`src/rtl/keystone_touch_mapper.sv`:
```
// Keystone touch mapper: removes projection skew from camera hits,
// resolves them to white keys / angle buttons and debounces per frame.
module keystone_touch_mapper #(
    parameter int WHITE_KEY_WIDTH = 90,
    parameter int PIANO_LEFT      = 42,
    parameter int NUM_KEYS        = 10,
    parameter int PIANO_MIDDLE    = 492,
    parameter int KEY_TOP         = 192,
    parameter int BASE_ROW        = 496,
    parameter int BUTTON_TOP      = 96,
    parameter int PRESS_FRAMES    = 2,
    parameter int RELEASE_FRAMES  = 3
) (
    input  logic        clk,
    input  logic        reset,
    input  logic        hit_valid,
    input  logic [10:0] hit_x,
    input  logic [9:0]  hit_y,
    output logic        hit_ready,
    input  logic        frame_tick,
    output logic [16:0] key_num,
    output logic        note_ready
);

    localparam int CMAX = (PRESS_FRAMES > RELEASE_FRAMES) ?
                          PRESS_FRAMES : RELEASE_FRAMES;
    localparam int CW   = $clog2(CMAX + 1);

    localparam logic [16:0] BIT_DOWN = 17'(1) << 14;
    localparam logic [16:0] BIT_UP   = 17'(1) << 15;
    localparam logic [16:0] IMPL     = BIT_DOWN | BIT_UP |
                                       ((17'(1) << NUM_KEYS) - 17'(1));

    typedef enum logic [1:0] {
        S_IDLE,
        S_UNWARP,
        S_DIVIDE,
        S_RESOLVE
    } state_t;

    state_t state_q, state_d;

    logic [10:0] x_q;
    logic [9:0]  y_q;
    logic [11:0] rem_q;
    logic [3:0]  k_q;
    logic [16:0] cand_q;
    logic [16:0] fm_q;

    logic [9:0]  dy;
    logic [6:0]  d;
    logic [11:0] px;
    logic        left_half;
    logic        in_keys;
    logic        in_btn;
    logic        rem_bad;
    logic        rem_last;

    logic [16:0] hit_now;
    logic [16:0] key_d;
    logic [CW-1:0] pc_q [17];
    logic [CW-1:0] rc_q [17];
    logic [CW-1:0] pc_d [17];
    logic [CW-1:0] rc_d [17];

    // Unwarp arithmetic and row/remainder classification
    always_comb begin
        dy        = 10'(BASE_ROW) - y_q;
        d         = 7'(({2'b00, dy} * 12'd3) >> 3);
        left_half = x_q < 11'(PIANO_MIDDLE);
        px        = left_half ? ({1'b0, x_q} + {5'b0, d})
                              : ({1'b0, x_q} - {5'b0, d});
        in_keys   = (y_q >= 10'(KEY_TOP)) && (y_q < 10'(BASE_ROW));
        in_btn    = (y_q >= 10'(BUTTON_TOP)) && (y_q < 10'(KEY_TOP));
        rem_bad   = rem_q[11] ||
                    (rem_q >= 12'(NUM_KEYS * WHITE_KEY_WIDTH));
        rem_last  = rem_q < 12'(WHITE_KEY_WIDTH);
    end

    // FSM state register
    always_ff @(posedge clk) begin
        if (!reset) state_q <= S_IDLE;
        else        state_q <= state_d;
    end

    // FSM next state and handshake output
    always_comb begin
        state_d   = state_q;
        hit_ready = (state_q == S_IDLE);
        unique case (state_q)
            S_IDLE:    if (hit_valid) state_d = S_UNWARP;
            S_UNWARP:  state_d = in_keys ? S_DIVIDE : S_RESOLVE;
            S_DIVIDE:  if (rem_bad || rem_last) state_d = S_RESOLVE;
            S_RESOLVE: state_d = S_IDLE;
            default:   state_d = S_IDLE;
        endcase
    end

    // Hit datapath: latch, unwarp, repeated-subtract key divide
    always_ff @(posedge clk) begin
        if (!reset) begin
            x_q    <= '0;
            y_q    <= '0;
            rem_q  <= '0;
            k_q    <= '0;
            cand_q <= '0;
        end else begin
            unique case (state_q)
                S_IDLE: begin
                    if (hit_valid) begin
                        x_q <= hit_x;
                        y_q <= hit_y;
                    end
                end
                S_UNWARP: begin
                    k_q   <= '0;
                    rem_q <= px - 12'(PIANO_LEFT);
                    if (in_btn)
                        cand_q <= left_half ? BIT_DOWN : BIT_UP;
                    else
                        cand_q <= '0;
                end
                S_DIVIDE: begin
                    if (!rem_bad) begin
                        if (rem_last) begin
                            cand_q <= 17'(1) << k_q;
                        end else begin
                            rem_q <= rem_q - 12'(WHITE_KEY_WIDTH);
                            k_q   <= k_q + 4'd1;
                        end
                    end
                end
                default: ;
            endcase
        end
    end

    // Per-bit debounce counters evaluated against this frame's hits
    always_comb begin
        hit_now = fm_q | ((state_q == S_RESOLVE) ? cand_q : '0);
        key_d   = key_num;
        for (int b = 0; b < 17; b++) begin
            pc_d[b] = pc_q[b];
            rc_d[b] = rc_q[b];
            if (IMPL[b]) begin
                if (hit_now[b]) begin
                    rc_d[b] = '0;
                    if (pc_q[b] != CW'(PRESS_FRAMES))
                        pc_d[b] = pc_q[b] + CW'(1);
                    if (pc_d[b] == CW'(PRESS_FRAMES))
                        key_d[b] = 1'b1;
                end else begin
                    pc_d[b] = '0;
                    if (rc_q[b] != CW'(RELEASE_FRAMES))
                        rc_d[b] = rc_q[b] + CW'(1);
                    if (rc_d[b] == CW'(RELEASE_FRAMES))
                        key_d[b] = 1'b0;
                end
            end else begin
                key_d[b] = 1'b0;
            end
        end
    end

    // Frame mask accumulation and frame-boundary key update
    always_ff @(posedge clk) begin
        if (!reset) begin
            fm_q       <= '0;
            key_num    <= '0;
            note_ready <= 1'b0;
            for (int b = 0; b < 17; b++) begin
                pc_q[b] <= '0;
                rc_q[b] <= '0;
            end
        end else if (frame_tick) begin
            fm_q       <= '0;
            key_num    <= key_d;
            note_ready <= |(key_d & ~key_num);
            for (int b = 0; b < 17; b++) begin
                pc_q[b] <= pc_d[b];
                rc_q[b] <= rc_d[b];
            end
        end else begin
            note_ready <= 1'b0;
            if (state_q == S_RESOLVE)
                fm_q <= fm_q | cand_q;
        end
    end

endmodule

```
`config.mk`:
```
export PLATFORM = ihp-sg13g2
export DESIGN_NAME = keystone_touch_mapper
export DESIGN_NICKNAME = d
export VERILOG_FILES = /design/src/rtl/keystone_touch_mapper.sv
export SDC_FILE = /design/constraint.sdc
export NUM_CORES = 1
export LEC_CHECK = 0
export BUFFER_PORTS_ARGS = -buffer_cell sg13g2_buf_2
export CORE_MARGIN = 25
export CORE_UTILIZATION = 33
export CTS_CLUSTER_DIAMETER = 30
export CTS_CLUSTER_SIZE = 7
export DETAILED_ROUTE_END_ITERATION = 16
export SETUP_SLACK_MARGIN = 0.4
export SYNTH_ARGS = -nofsm -noshare
export SYNTH_HDL_FRONTEND = slang
export SYNTH_SLANG_ARGS = --single-unit
```
`constraint.sdc`:
```
create_clock -name clk -period 2.9 [get_ports clk]
set_input_delay 0.29 -clock clk [delete_from_list [all_inputs] [get_ports clk]]
set_output_delay 0.29 -clock clk [all_outputs]
set_load 0.01 [all_outputs]
```
`ihp-sg13g2_excerpts/config.mk`:
```
# From ihp-sg13g2/config.mk (excerpt)
# A value set with ?= is a default, which the design's own settings replace.
export DONT_USE_CELLS += \
sg13g2_lgcp_1 \
sg13g2_sighold \
sg13g2_slgcp_1 \
sg13g2_dfrbp_2
export MIN_ROUTING_LAYER    ?= Metal2
export MAX_ROUTING_LAYER    ?= Metal5
```
`ihp-sg13g2_excerpts/tech.lef`:
```
# From ihp-sg13g2/lef/sg13g2_tech.lef (excerpt)
LAYER Metal2
  TYPE ROUTING ;
  DIRECTION VERTICAL ;
  PITCH 0.48 ;
  WIDTH 0.20 ;
END Metal2
LAYER Metal3
  TYPE ROUTING ;
  DIRECTION HORIZONTAL ;
  PITCH 0.42 ;
  WIDTH 0.20 ;
END Metal3
LAYER Metal4
  TYPE ROUTING ;
  DIRECTION VERTICAL ;
  PITCH 0.48 ;
  WIDTH 0.20 ;
END Metal4
LAYER Metal5
  TYPE ROUTING ;
  DIRECTION HORIZONTAL ;
  PITCH 0.42 ;
  WIDTH 0.20 ;
END Metal5
# From ihp-sg13g2/lef/sg13g2_stdcell.lef (excerpt)
SITE CoreSite
  CLASS CORE ;
  SIZE 0.48 BY 3.78 ;
END CoreSite
```
`ihp-sg13g2_excerpts/setRC.tcl`:
```
# From ihp-sg13g2/setRC.tcl (excerpt)
# kohm/um and pF/um, for estimates until the routed wires are extracted.
set_layer_rc -layer Metal2 -resistance 2.53519E-03 -capacitance 1.69121E-04
set_layer_rc -layer Metal3 -resistance 1.54329E-03 -capacitance 1.82832E-04
set_layer_rc -layer Metal4 -resistance 6.31424E-04 -capacitance 1.66454E-04
set_layer_rc -layer Metal5 -resistance 6.84051E-04 -capacitance 8.57431E-05
set_wire_rc -signal -resistance 2.07259E-03 -capacitance 1.73072E-04
set_wire_rc -clock -resistance 2.48603E-03 -capacitance 1.44812E-04
```
`ihp-sg13g2_excerpts/cells.lib`:
```
/* An excerpt, not the whole library; the values are those that the flow read. It holds, for a
   selection of cell families, the type with the most total area after synthesis of run 1. It also
   covers part of the worst setup path after layout of run 1. Delay tables are given for some arcs
   of that path, cut to the rows and columns near its slews and loads. Of an arc's conditions, only
   those that set its delay on the path are kept. Everything else is left out. */
/* ihp-sg13g2/lib/sg13g2_stdcell_typ_1p20V_25C.lib */
library (sg13g2_stdcell_typ_1p20V_25C) {
  delay_model : table_lookup;
  capacitive_load_unit (1,pf);
  leakage_power_unit : "1pW";
  time_unit : "1ns";
  voltage_unit : "1V";
  nom_temperature : 25;
  nom_voltage : 1.2;
  operating_conditions (sg13g2_stdcell_typ_1p20V_25C) {
    process : 1;
    temperature : 25;
    voltage : 1.2;
  }
  lu_table_template (TIMING_DELAY_7x7ds1) {
    variable_1 : input_net_transition;
    variable_2 : total_output_net_capacitance;
  }
  cell (sg13g2_a21oi_1) {
    area : 9.072;
    cell_leakage_power : 114.477;
    pin (Y) {
      direction : "output";
      function : "!((A1*A2)+B1)";
    }
    pin (A1) {
      direction : "input";
      capacitance : 0.00301392;
      rise_capacitance : 0.00298592;
      fall_capacitance : 0.00304192;
    }
    pin (A2) {
      direction : "input";
      capacitance : 0.00304949;
      rise_capacitance : 0.00309582;
      fall_capacitance : 0.00300316;
    }
    pin (B1) {
      direction : "input";
      capacitance : 0.00287829;
      rise_capacitance : 0.0029488;
      fall_capacitance : 0.00280779;
    }
  }
  cell (sg13g2_a221oi_1) {
    area : 14.5152;
    pin (Y) {
      direction : "output";
      function : "!((A1*A2)+(B1*B2)+C1)";
      timing () {
        related_pin : "B2";
        timing_sense : negative_unate;
        timing_type : combinational;
        when : "(A1 * !A2 * B1 * !C1)";
        cell_rise (TIMING_DELAY_7x7ds1) {
          index_1 ("0.0186, 0.0966, 0.174");
          index_2 ("0.001, 0.0234");
          values ( \
            "0.107336, 0.3069", \
            "0.136267, 0.33759", \
            "0.157489, 0.364341" \
          );
        }
      }
    }
    pin (A1) {
      direction : "input";
      capacitance : 0.00296655;
      rise_capacitance : 0.00294125;
      fall_capacitance : 0.00299185;
    }
    pin (A2) {
      direction : "input";
      capacitance : 0.00300247;
      rise_capacitance : 0.00305076;
      fall_capacitance : 0.00295419;
    }
    pin (B1) {
      direction : "input";
      capacitance : 0.00292453;
      rise_capacitance : 0.00291621;
      fall_capacitance : 0.00293285;
    }
    pin (B2) {
      direction : "input";
      capacitance : 0.00302059;
      rise_capacitance : 0.00308525;
      fall_capacitance : 0.00295594;
    }
    pin (C1) {
      direction : "input";
      capacitance : 0.0028559;
      rise_capacitance : 0.00293337;
      fall_capacitance : 0.00277843;
    }
  }
  cell (sg13g2_buf_2) {
    area : 9.072;
    pin (X) {
      direction : "output";
      function : "A";
      timing () {
        related_pin : "A";
        timing_sense : positive_unate;
        timing_type : combinational;
        cell_rise (TIMING_DELAY_7x7ds1) {
          index_1 ("0.0186, 0.0966");
          index_2 ("0.001, 0.0468, 0.078");
          values ( \
            "0.0560683, 0.126202, 0.169967", \
            "0.0935084, 0.164723, 0.20844" \
          );
        }
      }
    }
    pin (A) {
      direction : "input";
      capacitance : 0.00261926;
      rise_capacitance : 0.002663;
      fall_capacitance : 0.00257552;
    }
  }
  cell (sg13g2_dfrbpq_1) {
    area : 48.9888;
    cell_leakage_power : 510.516;
    pin (Q) {
      direction : "output";
      function : "IQ";
    }
    pin (CLK) {
      direction : "input";
      capacitance : 0.00276968;
      rise_capacitance : 0.00296935;
      fall_capacitance : 0.00253673;
    }
    pin (D) {
      direction : "input";
      capacitance : 0.00141962;
      rise_capacitance : 0.00140953;
      fall_capacitance : 0.00142972;
    }
    pin (RESET_B) {
      direction : "input";
      capacitance : 0.00508666;
      rise_capacitance : 0.00509659;
      fall_capacitance : 0.00507838;
    }
    ff (IQ,IQN) {
      clear : "RESET_B'";
      clocked_on : "CLK";
      next_state : "D";
    }
  }
  cell (sg13g2_nor2_1) {
    area : 7.2576;
    cell_leakage_power : 82.9235;
    pin (Y) {
      direction : "output";
      function : "!(A+B)";
    }
    pin (A) {
      direction : "input";
      capacitance : 0.00304068;
      rise_capacitance : 0.00301218;
      fall_capacitance : 0.00306918;
    }
    pin (B) {
      direction : "input";
      capacitance : 0.00291906;
      rise_capacitance : 0.00299277;
      fall_capacitance : 0.00284534;
    }
  }
  cell (sg13g2_o21ai_1) {
    area : 9.072;
    pin (Y) {
      direction : "output";
      function : "!((A1+A2)*B1)";
      timing () {
        related_pin : "A1";
        timing_sense : negative_unate;
        timing_type : combinational;
        cell_rise (TIMING_DELAY_7x7ds1) {
          index_1 ("0.0186, 0.0966");
          index_2 ("0.0234, 0.039");
          values ( \
            "0.223627, 0.330984", \
            "0.256032, 0.363672" \
          );
        }
      }
    }
    pin (A1) {
      direction : "input";
      capacitance : 0.00337155;
      rise_capacitance : 0.00346418;
      fall_capacitance : 0.00327892;
    }
    pin (A2) {
      direction : "input";
      capacitance : 0.0033406;
      rise_capacitance : 0.00352754;
      fall_capacitance : 0.00315366;
    }
    pin (B1) {
      direction : "input";
      capacitance : 0.00320963;
      rise_capacitance : 0.00329962;
      fall_capacitance : 0.00311964;
    }
  }
  cell (sg13g2_or3_1) {
    area : 12.7008;
    pin (X) {
      direction : "output";
      function : "(A+B+C)";
      timing () {
        related_pin : "C";
        timing_sense : positive_unate;
        timing_type : combinational;
        cell_fall (TIMING_DELAY_7x7ds1) {
          index_1 ("0.0186, 0.0966, 0.174");
          index_2 ("0.001, 0.0234, 0.039");
          values ( \
            "0.11264, 0.18736, 0.225768", \
            "0.141305, 0.216676, 0.254781", \
            "0.164365, 0.241043, 0.27962" \
          );
        }
      }
    }
    pin (A) {
      direction : "input";
      capacitance : 0.00259423;
      rise_capacitance : 0.00260481;
      fall_capacitance : 0.00258366;
    }
    pin (B) {
      direction : "input";
      capacitance : 0.00252763;
      rise_capacitance : 0.00256438;
      fall_capacitance : 0.00249088;
    }
    pin (C) {
      direction : "input";
      capacitance : 0.00240308;
      rise_capacitance : 0.00249939;
      fall_capacitance : 0.00230678;
    }
  }
  cell (sg13g2_xnor2_1) {
    area : 14.5152;
    pin (Y) {
      direction : "output";
      function : "!(A^B)";
      timing () {
        related_pin : "B";
        timing_sense : positive_unate;
        timing_type : combinational;
        when : "A";
        cell_fall (TIMING_DELAY_7x7ds1) {
          index_1 ("0.0186, 0.0966");
          index_2 ("0.001, 0.0234");
          values ( \
            "0.0719399, 0.16319", \
            "0.103958, 0.197621" \
          );
        }
      }
    }
    pin (A) {
      direction : "input";
      capacitance : 0.00562179;
      rise_capacitance : 0.00565498;
      fall_capacitance : 0.0055886;
    }
    pin (B) {
      direction : "input";
      capacitance : 0.00508831;
      rise_capacitance : 0.00510961;
      fall_capacitance : 0.00506701;
    }
  }
}
```
# Word level (Yosys, flattened, before mapping)
# Memories as Yosys holds them, arrays and structs flattened.
# Index checks and enable logic that the tools add are counted.
# W data, S select, Z words.
# op_classes
n_addsub,30
mul,1
magnitude_cmp,7
n_eq_ne,57
shifts,1
mux,163
n_bitwise,39
reduce_logical,14
# ops
op,n
$mux W2,108
$ne A2 B2 Y1 const B,29
$eq A2 B2 Y1 const B,26
$add A2 B1 Y2 const B,24
$mux W16,3
$mux W1,41
$mux W12,3
$mux W17,2
$or A1 B1 Y1,34
$pmux W17 S2,1
$pmux W12 S2,1
$and A16 B17 Y17,1
$not A16 Y17,1
$or A17 B17 Y17,1
$reduce_or A17 Y1,1
$shl A1 B4 Y17 const A,1
$or A16 B16 Y16,1
$add A11 B7 Y12,1
$ge A12 B10 Y1 const B,1
$lt A12 B7 Y1 const B,1
$sub A11 B7 Y12,1
$sub A12 B6 Y12 const B,1
$sub A12 B7 Y12 const B,1
$lt A11 B9 Y1 const B,1
20 further kinds,27
# totals
ff_bits,86
mem_bits_rw,68
word_cells,323
n_memories,2
# memory_table
memory,words,width,read_ports,rd_clocked_by_memory_dff,wr,line,rtl
pc_q,17,2,12,0,17,61,logic [CW-1:0] pc_q [17];
rc_q,17,2,12,0,17,62,logic [CW-1:0] rc_q [17];

# Depth between registers and ports, before layout
# Gate-level depths: netlist of run 1.
# logic_depth
depth_word,9
ltp_mapped,20

# Least setup slack after synthesis of run 1
# No wires, ideal clock.
# synth_path
path_kind,register to register
start,register y_q[0]
end,register rem_q[9]
setup_ps,139
t_arrival_ps,2418
t_required_ps,2761
path_slack_ps,343
stages_incl_launch_ff,18
period_less_slack_ps,2557
path_cell_list,dfrbpq_1 -> buf_8 -> or4_1 -> a21oi_2 -> o21ai_1 -> a21o_1 -> buf_2 -> a221oi_1 -> a21o_2 -> xor2_1 -> xnor2_1 -> and4_1 -> nor4_1 -> or2_1 -> buf_4 -> nor4_1 -> nor4_1 -> a221oi_1
# synth_between
elab_chain_cells,6
# synth_lines
item,line,rtl
start: declaration,44,logic [9:0] y_q;
start signal: assignment,112,y_q <= hit_y;
$sub A9 B10 Y10 *,68,dy = 10'(BASE_ROW) - y_q;
$mul A10 B2 Y10 *,69,"d = 7'(({2'b00, dy} * 12'd3) >> 3);"
$sub A11 B7 Y12 / $add A11 B7 Y12 (equally long branches),"72, 71",
$mux W12 *,71,"px = left_half ? ({1'b0, x_q} + {5'b0, d})"
$sub A12 B6 Y12 *,117,rem_q <= px - 12'(PIANO_LEFT);
$pmux W12 S2 *,108,unique case (state_q)
end signal: assignment,117,
end signal: assignment,128,rem_q <= rem_q - 12'(WHITE_KEY_WIDTH);
end: declaration,45,logic [11:0] rem_q;
# Mark *: on every way between the ends. The rest lies on a longest branch, timed or not.
# A chain may end at the register's enable or synchronous reset.

# Worst setup path after layout of run 1
# layout_path
start,register y_q[2]
end,register rem_q[8]
# The elaborated chain is that of the path after synthesis.

# Cells and area after synthesis of run 1, for the excerpt's cell types
# synth_cell_usage
cell_type,n,area_um2
dfrbpq_1,123,6025.6
a21oi_1,141,1279.2
nor2_1,110,798.3
o21ai_1,67,607.8
xnor2_1,35,508.0
a221oi_1,17,246.8
or3_1,6,76.2
buf_2,8,72.6
other types (28),530,4954.1
all cells,1037,14568.6

# Worst setup path after layout of run 1, arc by arc
# With extracted wires. A load is pins plus wire; the timer also models wire resistance, so a delay can differ from the table's value at that load.
# layout_launch
path_kind,register to register
launch_clock_arrival_ns,0.3618
# layout_arcs
cell_type,arc,edge_in_out,wire_delay_in_ns,input_slew_ns,fanout,load_cap_pF,arc_delay_ns,out_arrival_ns
dfrbpq_2,CLK to Q,rise to rise,0.0000,0.0234,8,0.0363,0.2249,0.5866
buf_2,A to X,rise to rise,0.0003,0.0839,7,0.0428,0.1515,0.7385
a21oi_1,B1 to Y,rise to fall,0.0006,0.0964,1,0.0041,0.0545,0.7937
o21ai_1,A1 to Y,fall to rise,0.0000,0.0517,5,0.0236,0.2381,1.0318
buf_1,A to X,rise to rise,0.0005,0.2572,2,0.0090,0.1439,1.1763
buf_1,A to X,rise to rise,0.0001,0.0521,1,0.0045,0.0744,1.2508
nand4_1,D to Y,rise to fall,0.0000,0.0291,1,0.0102,0.1593,1.4101
nand2_2,B to Y,fall to rise,0.0002,0.1512,2,0.0131,0.0841,1.4944
nor2_1,A to Y,rise to fall,0.0002,0.0611,1,0.0091,0.0620,1.5565
a221oi_1,A2 to Y,fall to rise,0.0002,0.0447,1,0.0064,0.1765,1.7332
a221oi_1,B2 to Y,rise to fall,0.0001,0.1456,2,0.0090,0.1324,1.8657
or3_1,C to X,fall to fall,0.0001,0.1144,5,0.0234,0.2221,2.0879
a221oi_1,B2 to Y,fall to rise,0.0003,0.0931,1,0.0106,0.2211,2.3093
nor4_2,D to Y,rise to fall,0.0002,0.1949,1,0.0028,0.0656,2.3752
or2_2,B to X,fall to fall,0.0000,0.0455,7,0.0358,0.1850,2.5602
buf_2,A to X,fall to fall,0.0010,0.0835,1,0.0065,0.0987,2.6599
xnor2_1,B to Y,fall to fall,0.0000,0.0253,1,0.0071,0.0994,2.7594
xnor2_1,B to Y,fall to fall,0.0001,0.0721,1,0.0056,0.1131,2.8725
a21oi_1,A2 to Y,fall to rise,0.0001,0.0590,1,0.0024,0.0780,2.9505
# layout_capture
t_arrival_ns,2.9506
t_required_ns,3.1394
path_slack_ns,0.1889

==> implementation parameters, run 1 <==
Parameter                              Value

STA
  Number of pins exceeding their max-slew limit in the final report ... 0
  Fin crit share ... between 90 and 100%
  Worst Setup Slack, final ... between 0.15 and 0.2 ns
  Final setup vio count ... 0
  Maximum frequency from static timing analysis ... about 370 MHz
  Setup TNS ... 0 ns
  Final critical path time including I/O delays and setup ... 2.711 ns
  Number of max-fanout violations in the final report ... 1
  Relative slew slack ... 83.86%
  RSZ-0062 raised after global routing ... yes
  Clock tree skew after final layout ... between 0.01 and 0.015 ns
  Measured slew at the worst slew-check pin ... 0.4048 ns
  Total count of hold-check failures in the final report ... 0

Synthesis
  Count of state elements after synthesis ... between 100 and 150
  Instance count of the mapped netlist ... 1037
  Post-synthesis instance area ... between 10000 and 15000 um^2
  Fraction of post-synthesis cell area in the top cell type by area ... between 40% and 50%
  Post-synthesis cell type count ... 36
  Top cells by area in the synthesized netlist ... sg13g2_dfrbpq_1, sg13g2_a21oi_1, sg13g2_nor2_1
  Avg Inst Size Synth ... between 10 and 15 um^2
  Most area-hungry cell type in the Yosys netlist ... sg13g2_dfrbpq_1
  Sequential area share after synthesis ... between 40 and 50%
  Synth warnings ... 1

Detailed routing
  Via total after detailed routing ... between 7000 and 8000
  Overall routed net length ... between 30 and 40 mm
  DRC marker count from the first detailed-route iteration ... 452
  Routed len/inst ... about 23 um
  Antenna Nets Post-Route ... 0
  Remaining DRCs ... 0
  Detailed-router iteration count before antenna repair ... 4
  Routed via count divided by cell count ... about 6

Clock network
  Number of clock sinks ... approximately 120
  Inserted Clock Buffers ... slightly below 50
  Clock Pin Slew Worst Setup and Hold Paths ... 0.03 ns
  Root Buffer Master ... sg13g2_buf_8
  Maximum buffer depth of the clock tree ... 3
  H-tree depth reported by CTS ... 5
  Clock tree from TritonCTS ... built
  Worst-skew pair later-pin latency ... 0.37 ns

Global routing
  Via count of the first global-routing pass ... around 8000
  Initial antenna violation count ... 0
  Overflow after GRT ... 0
  Wire length of the first global-routing pass ... slightly below 50 mm
  Maximum number of pins on one net before global-route repair ... 17
  All-layer global routing usage ... about 6%

Floorplan
  Height of the die ... between 200 and 300 um
  Tapcells inserted ... 0
  Initial core utilization ... 33.49%
  X dimension of the die ... 260.1 um
  DIE AREA ... slightly below 70000 um^2
  Number of top-level pins ... 44
  Area of the placeable core ... 43510 um^2
  Cell Rows ... 55

Power and ir drop
  LEAKAGE ... about 1700 nW
  Power per Cell Area ... ~350 nW/um^2
  Maximum ir drop on the vdd rail ... 9381 uV

Cells and area
  Layout area overhead ... 25.28%
  Ratio of cells with drive above 1 in the final layout ... 11.93%
  Antenna diode instance count ... 0
  Number of nets at the end of the flow ... ~1400
  Most used cells in the layout excluding fill and tap cells ... sg13g2_buf_1, sg13g2_a21oi_1, sg13g2_tiehi
  Post-route non-filler standard cell count ... 1341
  Most common cell after layout, fill and taps aside ... sg13g2_buf_1

Min path
  Origin of the worst min-delay path ... hit_x[3]
  Worst min-delay path class ... in2reg

Critical path
  Kind of launch point of the worst setup path ... flop
  Required time of the critical path ... 3.14 ns
  Setup crit end kind ... flop
  Arrival time at the worst endpoint ... between 2 and 3 ns
  Worst-path maximum fanout ... 8
  Crit path launch ... y_q[2]$_SDFFE_PN0P_
  Category of the critical setup timing path ... reg2reg
  Launch instance of the worst register-to-register path ... y_q[2]$_SDFFE_PN0P_

Placement
  Post-placement cell count ... roughly 1200
  Post-detail-place hpwl ... roughly 22 mm
  RePlAce Congestion ... roughly 0.5
  Post-placement worst setup slack ... between 0.05 and 0.06 ns
  Buffers added on ports ... 38

Job
  Max-Cap Viols ... 0

Status
  Violations in the final reports ... max-fanout violations
  Status ... complete, but fails checks
==> synthesized netlist by cell type, drive strengths merged <==
cell type,n
and3,12
a21o,29
tiehi,1
nor3,48
and4,6
and2,14
buf,94
or2,7
nor2b,27
nor4,36
or3,6
a221oi,17
nand4,6
inv,38
or4,6
a22oi,26
a21oi,142
xor2,7
nand2,66
o21ai,67
xnor2,35
tielo,1
mux2,6
nor2,112
nand2b,45
nand3,50
nand3b,10
dfrbpq,123
==> per-stage QoR <==
stage | instance area [um^2] | total power, mW | hold WS [ns] | util [%]
2_1_floorplan | 15520 | 3.538 | 0.2720 | -
3_3_place_gp | 15750 | 3.757 | 0.2877 | 36.21
3_5_place_dp | 15750 | 3.772 | 0.2901 | 36.21
4_1_cts | 17970 | 6.320 | 0.08013 | 41.29
5_1_grt | 18250 | 6.729 | 0.07911 | 41.95
6_report | 18250 | 6.436 | 0.09972 | 41.95
==> state kept, by name, indices dropped and copies added, names as in the netlist <==
register    cells
cand_q         12
fm_q           12
k_q             4
key_num        12
note_ready      1
pc_q           24
rc_q           24
rem_q          11
state_q         2
x_q            11
y_q            10
==> worst max-delay path: stages (launching register included) <==
cell and delay, ns:
sg13g2_dfrbpq_2 0.22, sg13g2_buf_2 0.15, sg13g2_a21oi_1 0.05, sg13g2_o21ai_1 0.24, sg13g2_buf_1 0.14, sg13g2_buf_1 0.07
sg13g2_nand4_1 0.16, sg13g2_nand2_2 0.08, sg13g2_nor2_1 0.06, sg13g2_a221oi_1 0.18, sg13g2_a221oi_1 0.13, sg13g2_or3_1 0.22
sg13g2_a221oi_1 0.22, sg13g2_nor4_2 0.07, sg13g2_or2_2 0.19, sg13g2_buf_2 0.10, sg13g2_xnor2_1 0.10, sg13g2_xnor2_1 0.11
sg13g2_a21oi_1 0.08
==> final timing paths <==
kind | endpoint | slack (ns) | depth (start not counted)
setup / recovery | rem_q[8]$_SDFFE_PN0P_ | 0.19 | 18
hold reg to reg | rc_q[0][31]$_SDFFCE_PP0P_ | 0.29 | 2
setup reg to reg | rem_q[8]$_SDFFE_PN0P_ | 0.19 | 18
hold / removal | x_q[3]$_SDFFE_PN0P_ | 0.1 | 3
==> area by class of cell <==
cell class | count | area, um^2
timing repair buffer | 218 | 1784
multi-input combinational | 780 | 7764
clock buffer | 49 | 1504
inverter | 38 | 208.7
sequential | 123 | 6037
clock inverter | 5 | 27.22
tie | 128 | 929.0
fill | 2768 | 25260
==> routing by layer <==
layer   up-vias  routed length (um)  track usage [%]
Metal5        -                   0                0
Metal1     4192                   -                -
Metal4        0                1060                0
Metal3      200               13120            9.160
Metal2     3575               16540            14.93
==> what timing repair did <==
item | CTS | global route
endpoints found under the setup margin | 7 | 8
resized for setup | 42 | 19
pin swaps | 40 | 41
hold buffers | 0 | 0
setup buffers | 65 | 24
==> report_power, final <==
| group | internal [mW] | switching, mW |
|---|---|---|
| Sequential | 2.45 | 0.0759 |
| Clock | 1.64 | 0.690 |
| Combinational | 0.700 | 0.877 |
==> logic make-up (layout without fill, tap and decap cells) <==
group	Yosys count	in the layout	share of synthesized area, %
other	2	128	0.09963
and+or+nand+nor	451	451	27.71
AOI/OAI and AO/OA	281	281	19.22
muxes	6	6	0.7472
xor gates and xnor gates	42	42	4.185
DFF	123	123	41.36
buffers and inverters	132	310	6.675
Power figures use the tool's default switching activity.
==> run 2, diff against run 1 <==
Settings changed: CORE_UTILIZATION 33 to 55, PLACE_DENSITY set to 0.74.
==> run 2 against run 1 <==
- the run still ends with max-fanout violations unresolved
- first-iteration DRC count up 47%
- clock skew up 0.0095 ns
- clock power is 2% lower
- global-route usage up 2.5 points
- critical path depth shrank 1
- combinational power shrank 8%
- sequential cell count did not move
- via count rose by 1.9%
- largest cell class unchanged
==> implementation parameters, run 2 (synthesis gave the netlist of run 1 again) <==
Parameter                              Value

Detailed routing
  Routed len/inst ... ~22 um
  Routed via count divided by cell count ... just over 6
  Antenna Nets Post-Route ... 0
  Via total after detailed routing ... about 8100
  Remaining DRCs ... 0
  Metal4 wirelength from detailed routing ... about 1.8 mm
  DRC marker count from the first detailed-route iteration ... 666
  Metal2 wire length ... 15.47 mm
  Detailed-routed wire length on Metal3 ... approximately 12 mm
  Overall routed net length ... between 20 and 30 mm
  Detailed-router iteration count before antenna repair ... 5

Cells and area
  Post-route non-filler standard cell count ... about 1300
  Largest registers ... pc_q: 24 flops, rc_q: 24 flops
  Number of nets at the end of the flow ... roughly 1400
  Antenna diode instance count ... 0
  Number of fill cells ... between 1000 and 1500
  Layout area overhead ... 24.48%
  Most used cells in the layout excluding fill and tap cells ... sg13g2_buf_1, sg13g2_a21oi_1, sg13g2_tiehi
  Post-route design area ... around 18000 um^2
  Most common cell after layout, fill and taps aside ... sg13g2_buf_1
  Ratio of cells with drive above 1 in the final layout ... 11.84%
  Final core area utilization ... 70.41%

Global routing
  Via count of the first global-routing pass ... ~7600
  Global Route Metal2 Usage ... between 20% and 30%
  GRT Metal3 Usage ... about 12%
  All-layer global routing usage ... 8.402%
  Metal4 global-route usage ... less than 1%
  Overflow after GRT ... 0
  Initial antenna violation count ... 0
  Most Crowded Layer GR ... Metal2
  Wire length of the first global-routing pass ... roughly 46 mm
  Maximum number of pins on one net before global-route repair ... 17

STA
  Final setup vio count ... 0
  RSZ-0062 raised after global routing ... yes
  Relative slew slack ... about 83%
  Setup TNS ... 0 ns
  Clock tree skew after final layout ... 0.02086 ns
  Fin crit share ... 89.37%
  Number of max-fanout violations in the final report ... 1
  Number of pins exceeding their max-slew limit in the final report ... 0
  Total count of hold-check failures in the final report ... 0
  Maximum frequency from static timing analysis ... around 390 MHz
  Measured slew at the worst slew-check pin ... roughly 0.44 ns
  Final critical path time including I/O delays and setup ... 2.592 ns

Power and ir drop
  Power per Cell Area ... roughly 350 nW/um^2
  LEAKAGE ... 585.2 nW
  Maximum ir drop on the vdd rail ... just under 8000 uV
  Internal power of the cells ... roughly 4.7 mW
  Sw Share ... between 20% and 30%
  P_sw ... 1.545 mW
  Power, Total ... 6.274 mW
  Combinational Power Share ... a little under a quarter
  Clock Power Share ... between 30% and 40%
  Sequential group share of total power ... a little over 40%

Critical path
  Required time of the critical path ... between 3 and 4 ns
  Cell repeated most along the worst path ... sg13g2_buf_1
  Ordered list of cells on the worst path ... buf_2 > xnor2_1 > buf_1 > buf_1 > a21oi_1 > nand2b_1 > or3_1 > and2_2 > a221oi_1 > or3_1 > nand4_1 > buf_1 > nor2_1 > or2_2 > and4_1 > nor4_2 > a221oi_1
  R2r setup slk ... about 0.31 ns
  Crit path launch ... y_q[1]$_SDFFE_PN0P_
  Kind of launch point of the worst setup path ... flop
  Arrival time at the worst endpoint ... roughly 2.8 ns
  Launch instance of the worst register-to-register path ... y_q[1]$_SDFFE_PN0P_
  CP endpoint ... rem_q[9]$_SDFFE_PN0P_
  Cells on worst reg2reg path ... 17
  Critical R2R Capture ... rem_q[9]$_SDFFE_PN0P_
  Critical-path top delay cell ... sg13g2_dfrbpq_2
  Setup crit end kind ... flop
  Category of the critical setup timing path ... reg2reg
  Peak per-stage delay on the critical path ... roughly 0.21 ns
  Worst-path maximum fanout ... 7

Clock network
  Number of clock sinks ... ~120
  Clock tree from TritonCTS ... built
  Root Buffer Master ... sg13g2_buf_8
  Hold Buf Count CTS ... 0
  H-tree depth reported by CTS ... 5
  Clock Pin Slew Worst Setup and Hold Paths ... 0.02 ns
  Maximum buffer depth of the clock tree ... 3
  Inserted Clock Buffers ... just under 50
  Worst-skew pair later-pin latency ... 0.37 ns

Floorplan
  Cell Rows ... 42
  Initial core utilization ... between 50% and 60%
  Area of the placeable core ... roughly 26000 um^2
  X dimension of the die ... 212.8 um
  DIE AREA ... 45270 um^2
  Tapcells inserted ... 0
  Number of top-level pins ... 44
  Height of the die ... approximately 210 um

Status
  Violations in the final reports ... max-fanout violations
  Status ... complete, but fails checks

Placement
  Buffers added on ports ... 38
  Standard cell area after detailed placement ... 15730 um^2
  Post-detail-place hpwl ... slightly above 20 mm
  Post-placement cell count ... 1197
  RePlAce Congestion ... just under 0.5

Min path
  Hold depth ... 3
  Worst min-delay path class ... in2reg

Job
  Max-Cap Viols ... 0
## run 2: worst min-delay path by stage
| stage | startpoint | to | slack [ns] |
|---|---|---|---|
| CTS | hit_x[5] | x_q[5]$_SDFFE_PN0P_ | 0.08 |
| floorplan | rc_q[0][11]$_SDFFCE_PP0P_ | rc_q[0][11]$_SDFFCE_PP0P_ | 0.27 |
| detailed placement | rc_q[0][31]$_SDFFCE_PP0P_ | rc_q[0][31]$_SDFFCE_PP0P_ | 0.29 |
| global placement | rc_q[0][31]$_SDFFCE_PP0P_ | rc_q[0][31]$_SDFFCE_PP0P_ | 0.29 |
| global route | hit_x[5] | x_q[5]$_SDFFE_PN0P_ | 0.04 |
| finish | hit_x[5] | x_q[5]$_SDFFE_PN0P_ | 0.1 |
## run 2: worst max-delay path: cells and delay by family (launching register included)
family,cells,cell delay [ns]
and+or+nand+nor,9,1.24
buffers and inverters,4,0.44
AOI/OAI and AO/OA,3,0.42
DFF,1,0.21
xor gates and xnor gates,1,0.16
## run 2: metrics by stage
step	hold slack, ns	setup WS [ns]
2_1_floorplan	0.2720	0.3559
3_3_place_gp	0.2884	0.1419
3_5_place_dp	0.2895	0.1170
4_1_cts	0.08415	0.4012
5_1_grt	0.04476	0.1538
6_report	0.09683	0.3083
## run 2: timing repair
action	in CTS	in global routing
gates resized for setup	38	24
setup buffers	46	37
pin swaps	27	36
endpoints found under the hold margin	0	0
endpoints found under the setup margin	7	7
## run 2: cell type report
cell class	instances	area [um^2]	share of cell area, %
clock buffer	49	1504	8.293
clock inverter	5	27.22	0.1501
inverter	38	208.7	1.150
multi-input combinational	780	7729	42.62
sequential	123	6033	33.26
tie	128	929.0	5.122
timing repair buffer	211	1706	9.404
## run 2: routing by layer
metal   vias to the layer above  share of wire, %
Metal1                     4180                 -
Metal2                     3612                53
Metal4                        5               6.3
Metal5                        -             0.045
Metal3                      321                40
## run 2: power by group through the flow
stage / clock [mW] / sequential, mW / combinational (mW)
floorplan: 0 / 2.51 / 1.03
global placement: 0 / 2.54 / 1.19
detailed placement: 0 / 2.54 / 1.19
CTS: 2.32 / 2.53 / 1.32
global route: 2.40 / 2.54 / 1.60
finish: 2.29 / 2.53 / 1.46
==> run 3, diff against run 2 <==
Settings changed: ABC_CLOCK_PERIOD_IN_PS set to 2900, CELL_PAD_IN_SITES_DETAIL_PLACEMENT set to 1, CELL_PAD_IN_SITES_GLOBAL_PLACEMENT set to 1, CORE_UTILIZATION 55 to 50, CTS_BUF_LIST set to sg13g2_buf_2 sg13g2_buf_4 sg13g2_buf_8, PLACE_DENSITY 0.74 to unset, PLACE_DENSITY_LB_ADDON set to 0.1.
==> run 3 against run 2 <==
- the flow still finishes with violations (max-fanout violations)
- register-to-register slack lost 0.19 ns
- design area shrank 1.5%
- global-route usage grew 0.76 points
- cell count grew 0.37%
- critical path depth grew 1
- sequential share of layout area grew 0.54 points
- critical path type unchanged
- clock skew shrank 0.013 ns
- combinational power grew 9.6%
- wire length grew 18%
- utilization shrank 7.2 points
- sequential power is essentially flat
==> implementation parameters, run 3 (synthesis gave the netlist of run 1 again) <==
Parameter                              Value

Clock network
  Number of clock sinks ... between 100 and 150
  Clock Pin Slew Worst Setup and Hold Paths ... 0.03 ns
  Maximum buffer depth of the clock tree ... 3
  H-tree depth reported by CTS ... 5
  Hold Buf Count CTS ... 0
  Inserted Clock Buffers ... 49
  Worst-skew pair later-pin latency ... 0.30 ns
  Root Buffer Master ... sg13g2_buf_8
  Clock tree from TritonCTS ... built

STA
  Relative slew slack ... 76.67%
  Final critical path time including I/O delays and setup ... 2.780 ns
  Total count of hold-check failures in the final report ... 0
  Maximum frequency from static timing analysis ... about 360 MHz
  Hold WS ... between 0.15 and 0.2 ns
  Number of max-fanout violations in the final report ... 1
  Setup TNS ... 0 ns
  Final setup vio count ... 0
  Worst Setup Slack, final ... approximately 0.12 ns
  Fin crit share ... between 90% and 100%
  RSZ-0062 raised after global routing ... yes
  Measured slew at the worst slew-check pin ... between 0.5 and 0.6 ns
  Number of pins exceeding their max-slew limit in the final report ... 0
  Clock tree skew after final layout ... a little under 0.008 ns

Critical path
  Setup crit end kind ... flop
  Count of buffering cells on the critical path with inverters included ... 4
  Peak per-stage delay on the critical path ... between 0.2 and 0.25 ns
  Arrival time at the worst endpoint ... slightly below 3 ns
  Required time of the critical path ... roughly 3.1 ns
  R2r setup slk ... 0.12 ns
  Kind of launch point of the worst setup path ... flop
  Critical-path top delay cell ... sg13g2_xnor2_1
  WP depth ... 18
  Launch instance of the worst register-to-register path ... y_q[3]$_SDFFE_PN0P_
  Crit-path leading delay family ... simple AND/OR/NAND/NOR gates
  Cell repeated most along the worst path ... sg13g2_xnor2_1
  Critical R2R Capture ... rem_q[8]$_SDFFE_PN0P_
  Cells on worst reg2reg path ... 18
  Ordered list of cells on the worst path ... buf_4 > xnor2_1 > nand3b_1 > a21oi_2 > nand2b_1 > xor2_1 > a21oi_2 > buf_1 > o21ai_1 > a21o_1 > nand4_1 > buf_4 > nor2_1 > or2_2 > buf_1 > xnor2_1 > xnor2_1 > a21oi_1
  Category of the critical setup timing path ... reg2reg
  Worst-path maximum fanout ... 7

Global routing
  Maximum number of pins on one net before global-route repair ... 17
  Wire length of the first global-routing pass ... 53.34 mm
  All-layer global routing usage ... a little under a tenth
  Initial antenna violation count ... 0
  Via count of the first global-routing pass ... between 8000 and 9000
  Overflow after GRT ... 0

Detailed routing
  DRC marker count from the first detailed-route iteration ... a little over 500
  Antenna Nets Post-Route ... 0
  Via total after detailed routing ... 8338
  Detailed-router iteration count before antenna repair ... 4
  Remaining DRCs ... 0
  Routed via count divided by cell count ... between 6 and 7
  Routed len/inst ... 25.51 um
  Overall routed net length ... about 34 mm

Floorplan
  DIE AREA ... between 40000 and 50000 um^2
  Number of top-level pins ... 44
  X dimension of the die ... around 220 um
  Tapcells inserted ... 0
  Initial core utilization ... 51.55%
  Height of the die ... ~220 um
  Area of the placeable core ... between 20000 and 30000 um^2
  Cell Rows ... 44

Status
  Status ... complete, but fails checks
  Violations in the final reports ... max-fanout violations

Cells and area
  Ratio of cells with drive above 1 in the final layout ... 11.80%
  Final core area utilization ... between 60% and 70%
  Number of nets at the end of the flow ... ~1400
  Post-route design area ... between 15000 and 20000 um^2
  Post-route non-filler standard cell count ... about 1300
  Most common cell after layout, fill and taps aside ... sg13g2_buf_1
  Largest registers ... pc_q: 24 flops, rc_q: 24 flops
  Most used cells in the layout excluding fill and tap cells ... sg13g2_buf_1, sg13g2_a21oi_1, sg13g2_tiehi
  Layout area overhead ... 22.58%
  Antenna diode instance count ... 0

Placement
  Standard cell area after detailed placement ... roughly 16000 um^2
  Post-detail-place hpwl ... 23.48 mm
  Post-placement worst setup slack ... -0.02251 ns
  RePlAce Congestion ... 0.4870
  Buffers added on ports ... 38
  Post-placement cell count ... 1210

Min path
  Worst min-delay path class ... in2reg
  Hold depth ... 3
  Origin of the worst min-delay path ... hit_x[2]
  Endpoint, Worst Hold ... x_q[2]$_SDFFE_PN0P_

Power and ir drop
  Internal power of the cells ... 4.372 mW
  Maximum ir drop on the vdd rail ... approximately 5000 uV
  P_sw ... approximately 1.6 mW
  Sequential group share of total power ... a little over two fifths
  LEAKAGE ... a little under 600 nW
  Power, Total ... between 5 and 6 mW
  Combinational Power Share ... approximately 27%
  Clock Power Share ... a little under a third
  Power per Cell Area ... roughly 330 nW/um^2
  Sw Share ... about a quarter

Job
  Max-Cap Viols ... 0
run 3: cell types whose count changed in the layout (fill, tap and decap cells not counted), sizes merged:
cell	previous run	this run
buf	260	265
run 3: how the worst max path moves through the flow:
stage                         from                     to  slack, ns
4_1_cts        y_q[2]$_SDFFE_PN0P_  rem_q[7]$_SDFFE_PN0P_       0.37
3_3_place_gp   y_q[3]$_SDFFE_PN0P_  rem_q[9]$_SDFFE_PN0P_       0.10
3_5_place_dp   y_q[1]$_SDFFE_PN0P_  rem_q[9]$_SDFFE_PN0P_      -0.02
5_1_grt        y_q[3]$_SDFFE_PN0P_  rem_q[9]$_SDFFE_PN0P_      -0.03
2_1_floorplan  y_q[1]$_SDFFE_PN0P_  rem_q[9]$_SDFFE_PN0P_       0.36
6_report       y_q[3]$_SDFFE_PN0P_  rem_q[8]$_SDFFE_PN0P_       0.12
run 3: worst register-to-register path, stage by stage, from the launching register on:
cell,delay [ns]
sg13g2_dfrbpq_2,0.20
sg13g2_buf_4,0.11
sg13g2_xnor2_1,0.21
sg13g2_nand3b_1,0.19
sg13g2_a21oi_2,0.11
sg13g2_nand2b_1,0.17
sg13g2_xor2_1,0.21
sg13g2_a21oi_2,0.13
sg13g2_buf_1,0.10
sg13g2_o21ai_1,0.15
sg13g2_a21o_1,0.18
sg13g2_nand4_1,0.13
sg13g2_buf_4,0.12
sg13g2_nor2_1,0.08
sg13g2_or2_2,0.15
sg13g2_buf_1,0.11
sg13g2_xnor2_1,0.11
sg13g2_xnor2_1,0.12
sg13g2_a21oi_1,0.07
run 3: power groups by stage:
stage	logic (mW)	registers [mW]	clock network, mW
after global placement	1.22	2.54	0
after detailed placement	1.26	2.54	0
final	1.60	2.53	1.83
after global routing	1.75	2.54	1.93
after floorplan	1.03	2.51	0
after CTS	1.46	2.53	1.84
run 3: layer usage:
metal	global-route usage (%)	up-vias	wire (um)
Metal4	0.1271	0	1651
Metal5	0	-	0
Metal2	25.54	3880	19730
Metal1	-	4184	-
Metal3	12.47	274	12770
run 3: what timing repair did:
item                       CTS  global route
gates resized for setup     48            14
hold endpoints to repair     0             0
setup buffers               61            14
pin swaps                   44            24
setup endpoints to repair    7             8
run 3: final cells by class:
cell class | instances | area [um^2]
fillers | 1967 | 10400
multi-input cells | 780 | 7731
flip-flops and latches | 123 | 6037
repair buffers | 216 | 1771
clock buffers | 49 | 1156
tie cells | 128 | 929.0
inverters | 38 | 208.7
clock inverters | 5 | 27.22
